<file path="src/rtl/exception_if.sv">
// Pipeline-side and coprocessor-side signals of the exception unit.
// The pipeline/testbench drives through master; exception_unit receives through slave.
interface exception_if #(
    parameter int unsigned CNT_W = 8
);
    logic             stall;
    logic             flush;
    logic             id_valid;
    logic             id_ri;
    logic             id_syscall;
    logic [31:0]      id_pc;
    logic [31:0]      id_instr;
    logic             ex_ovf;
    logic             eret;
    logic [66:0]      exception_bus;
    logic             exc_flush;
    logic             in_handler;
    logic             nested_err;
    logic [CNT_W-1:0] exc_count;

    modport master (
        output stall, flush, id_valid, id_ri, id_syscall, id_pc, id_instr, ex_ovf, eret,
        input  exception_bus, exc_flush, in_handler, nested_err, exc_count
    );

    modport slave (
        input  stall, flush, id_valid, id_ri, id_syscall, id_pc, id_instr, ex_ovf, eret,
        output exception_bus, exc_flush, in_handler, nested_err, exc_count
    );
endinterface

</file>
<file path="src/rtl/exception_unit.sv">
// Carries decode/execute exception flags to the commit point and raises them precisely,
// one at a time, on a registered 67-bit bus; tracks handler entry and ERET.
module exception_unit #(
    parameter int unsigned CNT_W = 8
) (
    input logic        clk,
    input logic        reset,
    exception_if.slave exc
);
    typedef enum logic [1:0] {StIdle, StRaise, StHandler} state_e;

    state_e state_q, state_d;

    logic             ex_valid_q, ex_valid_d, ex_ri_q, ex_sys_q;
    logic [31:0]      ex_pc_q, ex_instr_q;
    logic             mem_valid_q, mem_valid_d, mem_ovf_q, mem_ri_q, mem_sys_q;
    logic [31:0]      mem_pc_q, mem_instr_q;
    logic [66:0]      bus_q, bus_d;
    logic [CNT_W-1:0] cnt_q, cnt_d;
    logic             nested_q, nested_d;

    logic commit, take_raise, consume;

    assign commit     = mem_valid_q & (mem_ovf_q | mem_ri_q | mem_sys_q);
    assign take_raise = (state_q == StIdle) & commit;
    assign consume    = (state_q == StHandler) & commit;

    always_ff @(posedge clk or negedge reset) begin
        if (!reset) state_q <= StIdle;
        else        state_q <= state_d;
    end

    always_comb begin
        state_d = state_q;
        unique case (state_q)
            StIdle:    if (commit) state_d = StRaise;
            StRaise:   state_d = StHandler;
            StHandler: if (exc.eret) state_d = StIdle;
            default:   state_d = StIdle;
        endcase
    end

    always_comb begin
        exc.exc_flush  = (state_q == StRaise);
        exc.in_handler = (state_q == StRaise) | (state_q == StHandler);
    end

    // A raise squashes everything younger; a flush never cancels the commit already in S_MEM.
    always_comb begin
        ex_valid_d  = ex_valid_q;
        mem_valid_d = mem_valid_q;
        if (!exc.stall) begin
            ex_valid_d  = exc.id_valid;
            mem_valid_d = ex_valid_q;
        end else if (consume) begin
            mem_valid_d = 1'b0;
        end
        if (exc.flush || take_raise) begin
            ex_valid_d  = 1'b0;
            mem_valid_d = 1'b0;
        end
    end

    always_comb begin
        bus_d    = '0;
        cnt_d    = cnt_q;
        nested_d = nested_q | (consume & ~exc.eret);
        if (take_raise) begin
            if (mem_ovf_q)     bus_d[66:64] = 3'b100;
            else if (mem_ri_q) bus_d[66:64] = 3'b010;
            else               bus_d[66:64] = 3'b001;
            bus_d[63:32] = mem_pc_q;
            bus_d[31:0]  = (!mem_ovf_q && mem_ri_q) ? mem_instr_q : 32'h0;
            if (cnt_q != '1) cnt_d = cnt_q + CNT_W'(1);
        end
    end

    always_ff @(posedge clk or negedge reset) begin
        if (!reset) begin
            ex_valid_q  <= 1'b0;
            ex_ri_q     <= 1'b0;
            ex_sys_q    <= 1'b0;
            ex_pc_q     <= '0;
            ex_instr_q  <= '0;
            mem_valid_q <= 1'b0;
            mem_ovf_q   <= 1'b0;
            mem_ri_q    <= 1'b0;
            mem_sys_q   <= 1'b0;
            mem_pc_q    <= '0;
            mem_instr_q <= '0;
            bus_q       <= '0;
            cnt_q       <= '0;
            nested_q    <= 1'b0;
        end else begin
            ex_valid_q  <= ex_valid_d;
            mem_valid_q <= mem_valid_d;
            bus_q       <= bus_d;
            cnt_q       <= cnt_d;
            nested_q    <= nested_d;
            if (!exc.stall) begin
                ex_ri_q     <= exc.id_ri;
                ex_sys_q    <= exc.id_syscall;
                ex_pc_q     <= exc.id_pc;
                ex_instr_q  <= exc.id_instr;
                mem_ovf_q   <= ex_valid_q & exc.ex_ovf;
                mem_ri_q    <= ex_ri_q;
                mem_sys_q   <= ex_sys_q;
                mem_pc_q    <= ex_pc_q;
                mem_instr_q <= ex_instr_q;
            end
        end
    end

    assign exc.exception_bus = bus_q;
    assign exc.exc_count     = cnt_q;
    assign exc.nested_err    = nested_q;
endmodule
</file>
<file path="src/flat_wrapper.sv">
// flat-port wrapper written by rule: the top's interface ports become plain ports
module exception_unit_flat 
#(
    parameter int unsigned CNT_W = 8
)
  (clk, reset, exc_stall, exc_flush, exc_id_valid, exc_id_ri, exc_id_syscall, exc_id_pc, exc_id_instr, exc_ex_ovf, exc_eret, exc_exception_bus, exc_exc_flush, exc_in_handler, exc_nested_err, exc_exc_count);
  exception_if #(.CNT_W(CNT_W)) exc_i ();
  input logic clk;
  input logic reset;
  input wire logic [$bits(exc_i.stall)-1:0] exc_stall;
  input wire logic [$bits(exc_i.flush)-1:0] exc_flush;
  input wire logic [$bits(exc_i.id_valid)-1:0] exc_id_valid;
  input wire logic [$bits(exc_i.id_ri)-1:0] exc_id_ri;
  input wire logic [$bits(exc_i.id_syscall)-1:0] exc_id_syscall;
  input wire logic [$bits(exc_i.id_pc)-1:0] exc_id_pc;
  input wire logic [$bits(exc_i.id_instr)-1:0] exc_id_instr;
  input wire logic [$bits(exc_i.ex_ovf)-1:0] exc_ex_ovf;
  input wire logic [$bits(exc_i.eret)-1:0] exc_eret;
  output wire logic [$bits(exc_i.exception_bus)-1:0] exc_exception_bus;
  output wire logic [$bits(exc_i.exc_flush)-1:0] exc_exc_flush;
  output wire logic [$bits(exc_i.in_handler)-1:0] exc_in_handler;
  output wire logic [$bits(exc_i.nested_err)-1:0] exc_nested_err;
  output wire logic [$bits(exc_i.exc_count)-1:0] exc_exc_count;
  assign exc_i.stall = exc_stall;
  assign exc_i.flush = exc_flush;
  assign exc_i.id_valid = exc_id_valid;
  assign exc_i.id_ri = exc_id_ri;
  assign exc_i.id_syscall = exc_id_syscall;
  assign exc_i.id_pc = exc_id_pc;
  assign exc_i.id_instr = exc_id_instr;
  assign exc_i.ex_ovf = exc_ex_ovf;
  assign exc_i.eret = exc_eret;
  assign exc_exception_bus = exc_i.exception_bus;
  assign exc_exc_flush = exc_i.exc_flush;
  assign exc_in_handler = exc_i.in_handler;
  assign exc_nested_err = exc_i.nested_err;
  assign exc_exc_count = exc_i.exc_count;
  exception_unit #(.CNT_W(CNT_W)) u_core (.clk(clk), .reset(reset), .exc(exc_i));
endmodule
</file>
<file path="config.mk">
export PLATFORM = ihp-sg13g2
export DESIGN_NAME = exception_unit_flat
export DESIGN_NICKNAME = d
export VERILOG_FILES = /design/src/rtl/exception_if.sv /design/src/rtl/exception_unit.sv /design/src/flat_wrapper.sv
export SDC_FILE = /design/constraint.sdc
export NUM_CORES = 1
export LEC_CHECK = 0
export BUFFER_PORTS_ARGS = -buffer_cell sg13g2_buf_2
export CORE_MARGIN = 20
export CORE_UTILIZATION = 30
export CTS_BUF_LIST = sg13g2_buf_8
export DETAILED_ROUTE_END_ITERATION = 7
export GPL_ROUTABILITY_DRIVEN = 0
export MAX_ROUTING_LAYER = Metal4
export SLEW_MARGIN = 10
export SYNTH_ARGS = -nofsm -noshare
export SYNTH_HDL_FRONTEND = slang
export SYNTH_SLANG_ARGS = --single-unit
</file>
<file path="constraint.sdc">
create_clock -name clk -period 1 [get_ports clk]
set_input_delay 0.05 -clock clk [delete_from_list [all_inputs] [get_ports clk]]
set_output_delay 0.05 -clock clk [all_outputs]
set_load 0.03 [all_outputs]
</file>
<file path="ihp-sg13g2_excerpts/config.mk">
# Excerpt of ihp-sg13g2/config.mk
# The design's config.mk overrides what is set with ?=.
export DONT_USE_CELLS += \
sg13g2_lgcp_1 \
sg13g2_sighold \
sg13g2_slgcp_1 \
sg13g2_dfrbp_2
export MIN_ROUTING_LAYER    ?= Metal2
export MAX_ROUTING_LAYER    ?= Metal5
</file>
<file path="ihp-sg13g2_excerpts/tech.lef">
# Excerpt of ihp-sg13g2/lef/sg13g2_tech.lef
LAYER Metal2
  TYPE ROUTING ;
  DIRECTION VERTICAL ;
  PITCH 0.48 ;
  WIDTH 0.20 ;
END Metal2
LAYER Metal3
  TYPE ROUTING ;
  DIRECTION HORIZONTAL ;
  PITCH 0.42 ;
  WIDTH 0.20 ;
END Metal3
LAYER Metal4
  TYPE ROUTING ;
  DIRECTION VERTICAL ;
  PITCH 0.48 ;
  WIDTH 0.20 ;
END Metal4
LAYER Metal5
  TYPE ROUTING ;
  DIRECTION HORIZONTAL ;
  PITCH 0.42 ;
  WIDTH 0.20 ;
END Metal5
# Excerpt of ihp-sg13g2/lef/sg13g2_stdcell.lef
SITE CoreSite
  CLASS CORE ;
  SIZE 0.48 BY 3.78 ;
END CoreSite
</file>
<file path="ihp-sg13g2_excerpts/setRC.tcl">
# Excerpt of ihp-sg13g2/setRC.tcl
# kohm/um and pF/um, for estimates until the routed wires are extracted.
set_layer_rc -layer Metal2 -resistance 2.53519E-03 -capacitance 1.69121E-04
set_layer_rc -layer Metal3 -resistance 1.54329E-03 -capacitance 1.82832E-04
set_layer_rc -layer Metal4 -resistance 6.31424E-04 -capacitance 1.66454E-04
set_layer_rc -layer Metal5 -resistance 6.84051E-04 -capacitance 8.57431E-05
set_wire_rc -signal -resistance 2.07259E-03 -capacitance 1.73072E-04
set_wire_rc -clock -resistance 2.48603E-03 -capacitance 1.44812E-04
</file>
<file path="ihp-sg13g2_excerpts/cells.lib">
/* Parts of the Liberty data used for synthesis and timing (excerpt, values as in the source). It
   holds, for a selection of cell families, the type with the most total area after synthesis. Some
   cells of the worst setup path after layout are included. Some of that path's arcs have their
   delay table, in full. Of an arc's conditions, only those that set its delay on the path are kept.
   Everything else is left out. */
/* ihp-sg13g2/lib/sg13g2_stdcell_typ_1p20V_25C.lib */
library (sg13g2_stdcell_typ_1p20V_25C) {
  delay_model : table_lookup;
  capacitive_load_unit (1,pf);
  leakage_power_unit : "1pW";
  time_unit : "1ns";
  voltage_unit : "1V";
  nom_temperature : 25;
  nom_voltage : 1.2;
  operating_conditions (sg13g2_stdcell_typ_1p20V_25C) {
    process : 1;
    temperature : 25;
    voltage : 1.2;
  }
  lu_table_template (TIMING_DELAY_7x7ds1) {
    variable_1 : input_net_transition;
    variable_2 : total_output_net_capacitance;
  }
  cell (sg13g2_a21oi_1) {
    area : 9.072;
    cell_leakage_power : 114.477;
    pin (Y) {
      direction : "output";
      function : "!((A1*A2)+B1)";
    }
    pin (A1) {
      direction : "input";
      capacitance : 0.00301392;
    }
    pin (A2) {
      direction : "input";
      capacitance : 0.00304949;
    }
    pin (B1) {
      direction : "input";
      capacitance : 0.00287829;
    }
  }
  cell (sg13g2_and2_1) {
    area : 9.072;
    cell_leakage_power : 137.61;
    pin (X) {
      direction : "output";
      function : "(A*B)";
    }
    pin (A) {
      direction : "input";
      capacitance : 0.00254256;
    }
    pin (B) {
      direction : "input";
      capacitance : 0.00253612;
    }
  }
  cell (sg13g2_buf_8) {
    area : 23.5872;
    cell_leakage_power : 692.69;
    pin (X) {
      direction : "output";
      function : "A";
    }
    pin (A) {
      direction : "input";
      capacitance : 0.00856578;
    }
  }
  cell (sg13g2_dfrbpq_1) {
    area : 48.9888;
    cell_leakage_power : 510.516;
    pin (Q) {
      direction : "output";
      function : "IQ";
    }
    pin (CLK) {
      direction : "input";
      capacitance : 0.00276968;
    }
    pin (D) {
      direction : "input";
      capacitance : 0.00141962;
    }
    pin (RESET_B) {
      direction : "input";
      capacitance : 0.00508666;
    }
    ff (IQ,IQN) {
      clear : "RESET_B'";
      clocked_on : "CLK";
      next_state : "D";
    }
  }
  cell (sg13g2_mux2_1) {
    area : 18.144;
    cell_leakage_power : 246.339;
    pin (X) {
      direction : "output";
      function : "(!S*A0)+(S*A1)";
      timing () {
        related_pin : "S";
        timing_sense : negative_unate;
        timing_type : combinational;
        when : "(A0 * !A1)";
        cell_fall (TIMING_DELAY_7x7ds1) {
          index_1 ("0.0186, 0.0966, 0.174, 0.3294, 0.6408, 1.263, 2.5074");
          index_2 ("0.001, 0.0234, 0.039, 0.0648, 0.108, 0.18, 0.3");
          values ( \
            "0.138607, 0.204684, 0.240811, 0.299048, 0.395457, 0.555442, 0.821987", \
            "0.171992, 0.237997, 0.274246, 0.332492, 0.428918, 0.58914, 0.855724", \
            "0.193266, 0.259153, 0.295551, 0.353757, 0.450214, 0.610351, 0.876965", \
            "0.223782, 0.289763, 0.326061, 0.384371, 0.480781, 0.640974, 0.90745", \
            "0.268417, 0.334422, 0.370815, 0.429111, 0.525507, 0.685743, 0.952196", \
            "0.330238, 0.396961, 0.433315, 0.491585, 0.588106, 0.748273, 1.01484", \
            "0.412935, 0.481315, 0.517845, 0.576458, 0.672935, 0.833431, 1.0999" \
          );
        }
      }
    }
    pin (A0) {
      direction : "input";
      capacitance : 0.00278055;
    }
    pin (A1) {
      direction : "input";
      capacitance : 0.00288461;
    }
    pin (S) {
      direction : "input";
      capacitance : 0.00505031;
    }
  }
  cell (sg13g2_nand4_1) {
    area : 10.8864;
    pin (Y) {
      direction : "output";
      function : "!(A*B*C*D)";
      timing () {
        related_pin : "D";
        timing_sense : negative_unate;
        timing_type : combinational;
        cell_fall (TIMING_DELAY_7x7ds1) {
          index_1 ("0.0186, 0.0966, 0.174, 0.3294, 0.6408, 1.263, 2.5074");
          index_2 ("0.001, 0.0234, 0.039, 0.0648, 0.108, 0.18, 0.3");
          values ( \
            "0.0829563, 0.26089, 0.383439, 0.585524, 0.924268, 1.4886, 2.429", \
            "0.108794, 0.289985, 0.412895, 0.615797, 0.954387, 1.51909, 2.45905", \
            "0.1265, 0.313436, 0.436884, 0.639755, 0.978807, 1.54337, 2.48389", \
            "0.15249, 0.354015, 0.480567, 0.684932, 1.02435, 1.58912, 2.53059", \
            "0.187634, 0.422377, 0.557601, 0.77073, 1.11463, 1.68012, 2.62139", \
            "0.228723, 0.531543, 0.685669, 0.918641, 1.28188, 1.86062, 2.80524", \
            "0.284925, 0.693449, 0.885356, 1.15815, 1.56272, 2.18255, 3.1595" \
          );
        }
      }
    }
    pin (A) {
      direction : "input";
      capacitance : 0.00287103;
    }
    pin (B) {
      direction : "input";
      capacitance : 0.00301034;
    }
    pin (C) {
      direction : "input";
      capacitance : 0.00302907;
    }
    pin (D) {
      direction : "input";
      capacitance : 0.00299934;
    }
  }
}
</file>
; Cells and area after synthesis, for the excerpt's cell types
[synth_cell_usage]
columns = cell, count, area_um2
row1 = dfrbpq_1, 213, 10434.6
row2 = mux2_1, 134, 2431.3
row3 = and2_1, 68, 616.9
row4 = buf_8, 5, 117.9
row5 = a21oi_1, 8, 72.6
row6 = nand4_1, 3, 32.7
row7 = other types (21), 59, 547.9
row8 = total, 490, 14253.9

; Slew, load and delay along the final worst setup path
; Extracted parasitics: loads include the wires, and delays are computed at the effective capacitance, not at the whole load.
[layout_path_start]
path_type = register to register
launch_clock_arrival_ns = 0.2600
[layout_path_arcs]
columns = cell, pins, edge_in_out, input_wire_delay_ns, input_slew_ns, fanout, load_cap_pF, arc_delay_ns
row1 = dfrbpq_2, CLK->Q, rise->rise, 0.0000, 0.0321, 2, 0.0072, 0.1837
row2 = nand4_1, D->Y, rise->fall, 0.0000, 0.0299, 1, 0.0130, 0.1825
row3 = nor4_2, C->Y, fall->rise, 0.0002, 0.1718, 1, 0.0040, 0.1492
row4 = buf_2, A->X, rise->rise, 0.0000, 0.1104, 5, 0.0245, 0.1343
row5 = buf_1, A->X, rise->rise, 0.0004, 0.0616, 1, 0.0055, 0.0814
row6 = mux2_1, S->X, rise->fall, 0.0000, 0.0331, 1, 0.0020, 0.1478
[layout_path_end]
arrival_ns = 1.1396
t_required_ns = 1.1466
path_slack_ns = 0.0070

==> summary.txt <==
Cells and area
  • Cell area after layout: 18300 um2
  • Nets: 895
  • Layout cell share with drive strength beyond 1: 29.9%
  • Area grow syn2layout: 28.4%
  • Fillers: 2684
  • Fin cells: 824
  • Diode count: 0

Setup path
  • Critical Path RT: 1.15 ns
  • Worst path max stage delay: 0.18 ns
  • R2r startpoint: u_core.exc.exc_count[3]$_DFFE_PN0P_
  • Setup crit end kind: register
  • CP arrival: 1.14 ns
  • Reg2reg end: u_core.exc.exc_count[4]$_DFFE_PN0P_
  • CP Cell Sequence: nand4_1 -> nor4_2 -> buf_2 -> buf_1 -> mux2_1
  • R2R depth: 5
  • R2r setup slk: 0.007 ns
  • Critical path class: reg -> reg
  • Startpoint types: register
  • Slowest CP cell: dfrbpq_2
  • Worst Path Max Fanout: 5

GRT
  • Metal2 usage: 11.6%
  • Grt peak-use layer: Metal2
  • Metal3 Resource Use GR: 7.98%
  • Global routing usage on Metal4: 0%
  • First-pass GRT wire length: 36600 um
  • Global Route Usage Sum: 6.65%
  • Initial antenna violation count: 0
  • Vias in the first global route: 5057
  • Largest net degree at the start of global routing: 9
  • Total grt overflow: 0

Power
  • Power density over the cells: 1010 nW/um2
  • P_leak: 1880 nW
  • VDD IR-drop max: 0.0200 V

STA
  • Pins over their fanout limit: 0
  • Crit share post-route: 99.3%
  • Final setup fails: 0
  • Clock Skew: 0.00860 ns
  • Fmax achieved: 1010 MHz
  • RSZ-0062 raised after global routing: yes
  • Max_slew headroom: 90.8%
  • Slew Viols, Final: 0
  • Setup TNS: 0 ns
  • Worst-margin pin slew: 0.230 ns
  • Endpoints failing hold: 0
  • Minimum clock period: 0.993 ns

Route
  • Antenna viol nets, final: 0
  • Detailed Route WL: 24500 um
  • Wl on Metal2: 13200 um
  • 1st-pass router iterations: 4
  • Wire length per cell: 29.7 um
  • Starting DRC count in detailed routing: 93
  • Metal3 wire length: 11300 um
  • Metal4 WL post-DR: 24 um
  • Vias/cell: 5.33
  • DRC: 0
  • Vias after detailed routing: 4391

Placement
  • Dpl cell area: 16300 um2
  • PortBufs: 150
  • Post-DP HPWL: 18400 um
  • Placed cell count: 710

Clocking
  • Total CTS buffers: 32
  • CTS Sinks: 213
  • Root Driver: buf_8
  • Skew-Pair Late Insertion Delay: 0.27 ns
  • H-tree levels: 2
  • CTS clk-pin slew, worst paths: 0.03 ns
  • CTS Buffer Depth: 3
  • TritonCTS clock tree: done

Min path
  • HP Class: in -> reg
  • Hold Startpoint: exc_id_valid
  • Worst Hold Depth: 4
  • Hold path endpoint: u_core.ex_valid_q$_DFFE_PN0P_

Synth
  • Synth unique cells: 27
  • Share of the synthesized area in the top cell type: 73.2%
  • Synth Register Bits: 213
  • Syn Std Cell Area: 14300 um2
  • Post-Synthesis Cells: 490
  • Mapped Avg Cell Area: 29.1 um2
  • Synthesis Warnings: 1
  • Post-synthesis sequential area ratio: 73.2%
  • Largest cells by area after synthesis: dfrbpq_1 (73%), mux2_1 (17%), and2_1 (4.3%), buf_8 (0.83%), buf_2 (0.57%)
  • Post-synth top area cell: dfrbpq_1
  • Synth Net Count: 563

Die
  • Tap cells: 0
  • Row count: 56
  • Initial core utilization: 31.0%
  • Die width: 258 um
  • Num ports: 151
  • Die span in y: 258 um
  • Placeable Area: 46000 um2
  • Die Area: 66600 um2

Run
  • Number of max-cap violations: 0

Run status
  • Outcome: completed
critical path, delay by kind of cell (launching register included):
family / cells / cell delay (ns)
buf+inv: 2 / 0.21
flops: 1 / 0.18
simple gates: 2 / 0.33
mux: 1 / 0.15
how the worst max path moves through the flow:
stage | endpoint | from | slack (ns)
detailed placement | u_core.exc.exc_count[6]$_DFFE_PN0P_ | u_core.exc.exc_count[0]$_DFFE_PN0P_ | -0.02
global route | u_core.exc.exc_count[7]$_DFFE_PN0P_ | u_core.exc.exc_count[3]$_DFFE_PN0P_ | -0.03
finish | u_core.exc.exc_count[4]$_DFFE_PN0P_ | u_core.exc.exc_count[3]$_DFFE_PN0P_ | 0.007
floorplan | u_core.exc.exc_count[5]$_DFFE_PN0P_ | u_core.exc.exc_count[2]$_DFFE_PN0P_ | 0.01
global placement | u_core.exc.exc_count[6]$_DFFE_PN0P_ | u_core.exc.exc_count[2]$_DFFE_PN0P_ | 0.02
CTS | exc_in_handler | u_core.state_q[1]$_DFFE_PN0P_ | 0.003
cells in the final DEF (no fill, tap or decap), types with 2 or more instances in the layout:
cell	count
nor4_2	2
inv_1	8
dfrbpq_1	205
buf_8	44
a21oi_1	6
nand2_1	7
nand4_1	3
mux2_1	134
nor2_1	3
and2_1	68
buf_4	6
a21oi_2	2
nand3_1	2
buf_2	179
dlygate4sd3_1	68
or2_1	2
buf_1	57
nor3_1	4
o21ai_1	2
dfrbpq_2	8
nor2b_1	4
final cells by class:
cell class | instances | area (um2) | share of cell area, %
Timing Repair Buffer | 321 | 3490 | 19.1
Sequential cell | 213 | 10400 | 57.1
Clock inverter | 3 | 16.3 | 0.0892
Inverter | 6 | 38.1 | 0.208
Multi-Input combinational cell | 248 | 3530 | 19.3
Clock buffer | 33 | 778 | 4.25
layer usage:
layer / part of all wire, % / vias to the layer above
Metal1: - / 2511
Metal3: 46 / 6
Metal2: 54 / 1874
Metal4: 0.098 / 0
Metal5: 0 / -
power by group:
| part | internal (W) | switching (W) |
|---|---|---|
| clock | 0.00244 | 0.00200 |
| sequential | 0.0123 | 0.000236 |
| combinational | 0.000809 | 0.000584 |
| total | 0.0156 | 0.00282 |
sequential cells by signal, indices dropped and copies added (netlist names):
signal	flops
u_core.ex_pc_q	32
u_core.state_q	2
u_core.mem_pc_q	32
u_core.ex_instr_q	32
u_core.mem_valid_q	1
u_core.mem_ovf_q	1
u_core.exc.exception_bus	67
u_core.mem_sys_q	1
u_core.ex_ri_q	1
u_core.ex_sys_q	1
u_core.mem_ri_q	1
u_core.exc.exc_count	8
u_core.exc.nested_err	1
u_core.ex_valid_q	1
u_core.mem_instr_q	32
Yosys cell counts:
cell type	n
and2_1	68
and4_1	1
nor4_1	1
or3_2	1
a21oi_1	8
dfrbpq_1	213
nor3_1	4
nor2b_1	4
mux2_1	134
nand2_1	7
a21o_1	1
buf_1	8
buf_4	1
inv_1	5
or2_1	2
nor4_2	2
xor2_1	1
nor2_1	4
inv_2	1
nor3_2	1
buf_8	5
o21ai_1	2
nand3_1	2
nand4_1	3
nand2b_2	1
a22oi_1	1
buf_2	9
logic make-up after synthesis:
group | Yosys count | synth area share [%]
flops | 213 | 73.2
mux | 134 | 17.1
simple gates | 101 | 6.68
buf+inv | 29 | 2.15
compound gates | 12 | 0.802
xor+xnor | 1 | 0.102
timing repair:
item	in CTS	in global routing
setup buffers	1	9
endpoints found under the hold margin	69	0
pin swaps	2	4
endpoints found under the setup margin	34	26
gates resized for setup	7	12
hold buffers	68	0
metrics by stage:
stage                     utilization, %  worst slack (ns)  hold slack [ns]  power [W]
after global placement              35.3            0.0154            0.184     0.0139
after global routing                39.8           -0.0318         0.000318     0.0190
after detailed placement            35.4           -0.0187            0.184     0.0139
after CTS                           39.6           0.00328          0.00568     0.0186
after floorplan                        -            0.0144            0.103     0.0133
final                               39.8           0.00699           0.0221     0.0184
Note: power is estimated with default switching activity, not from simulation.
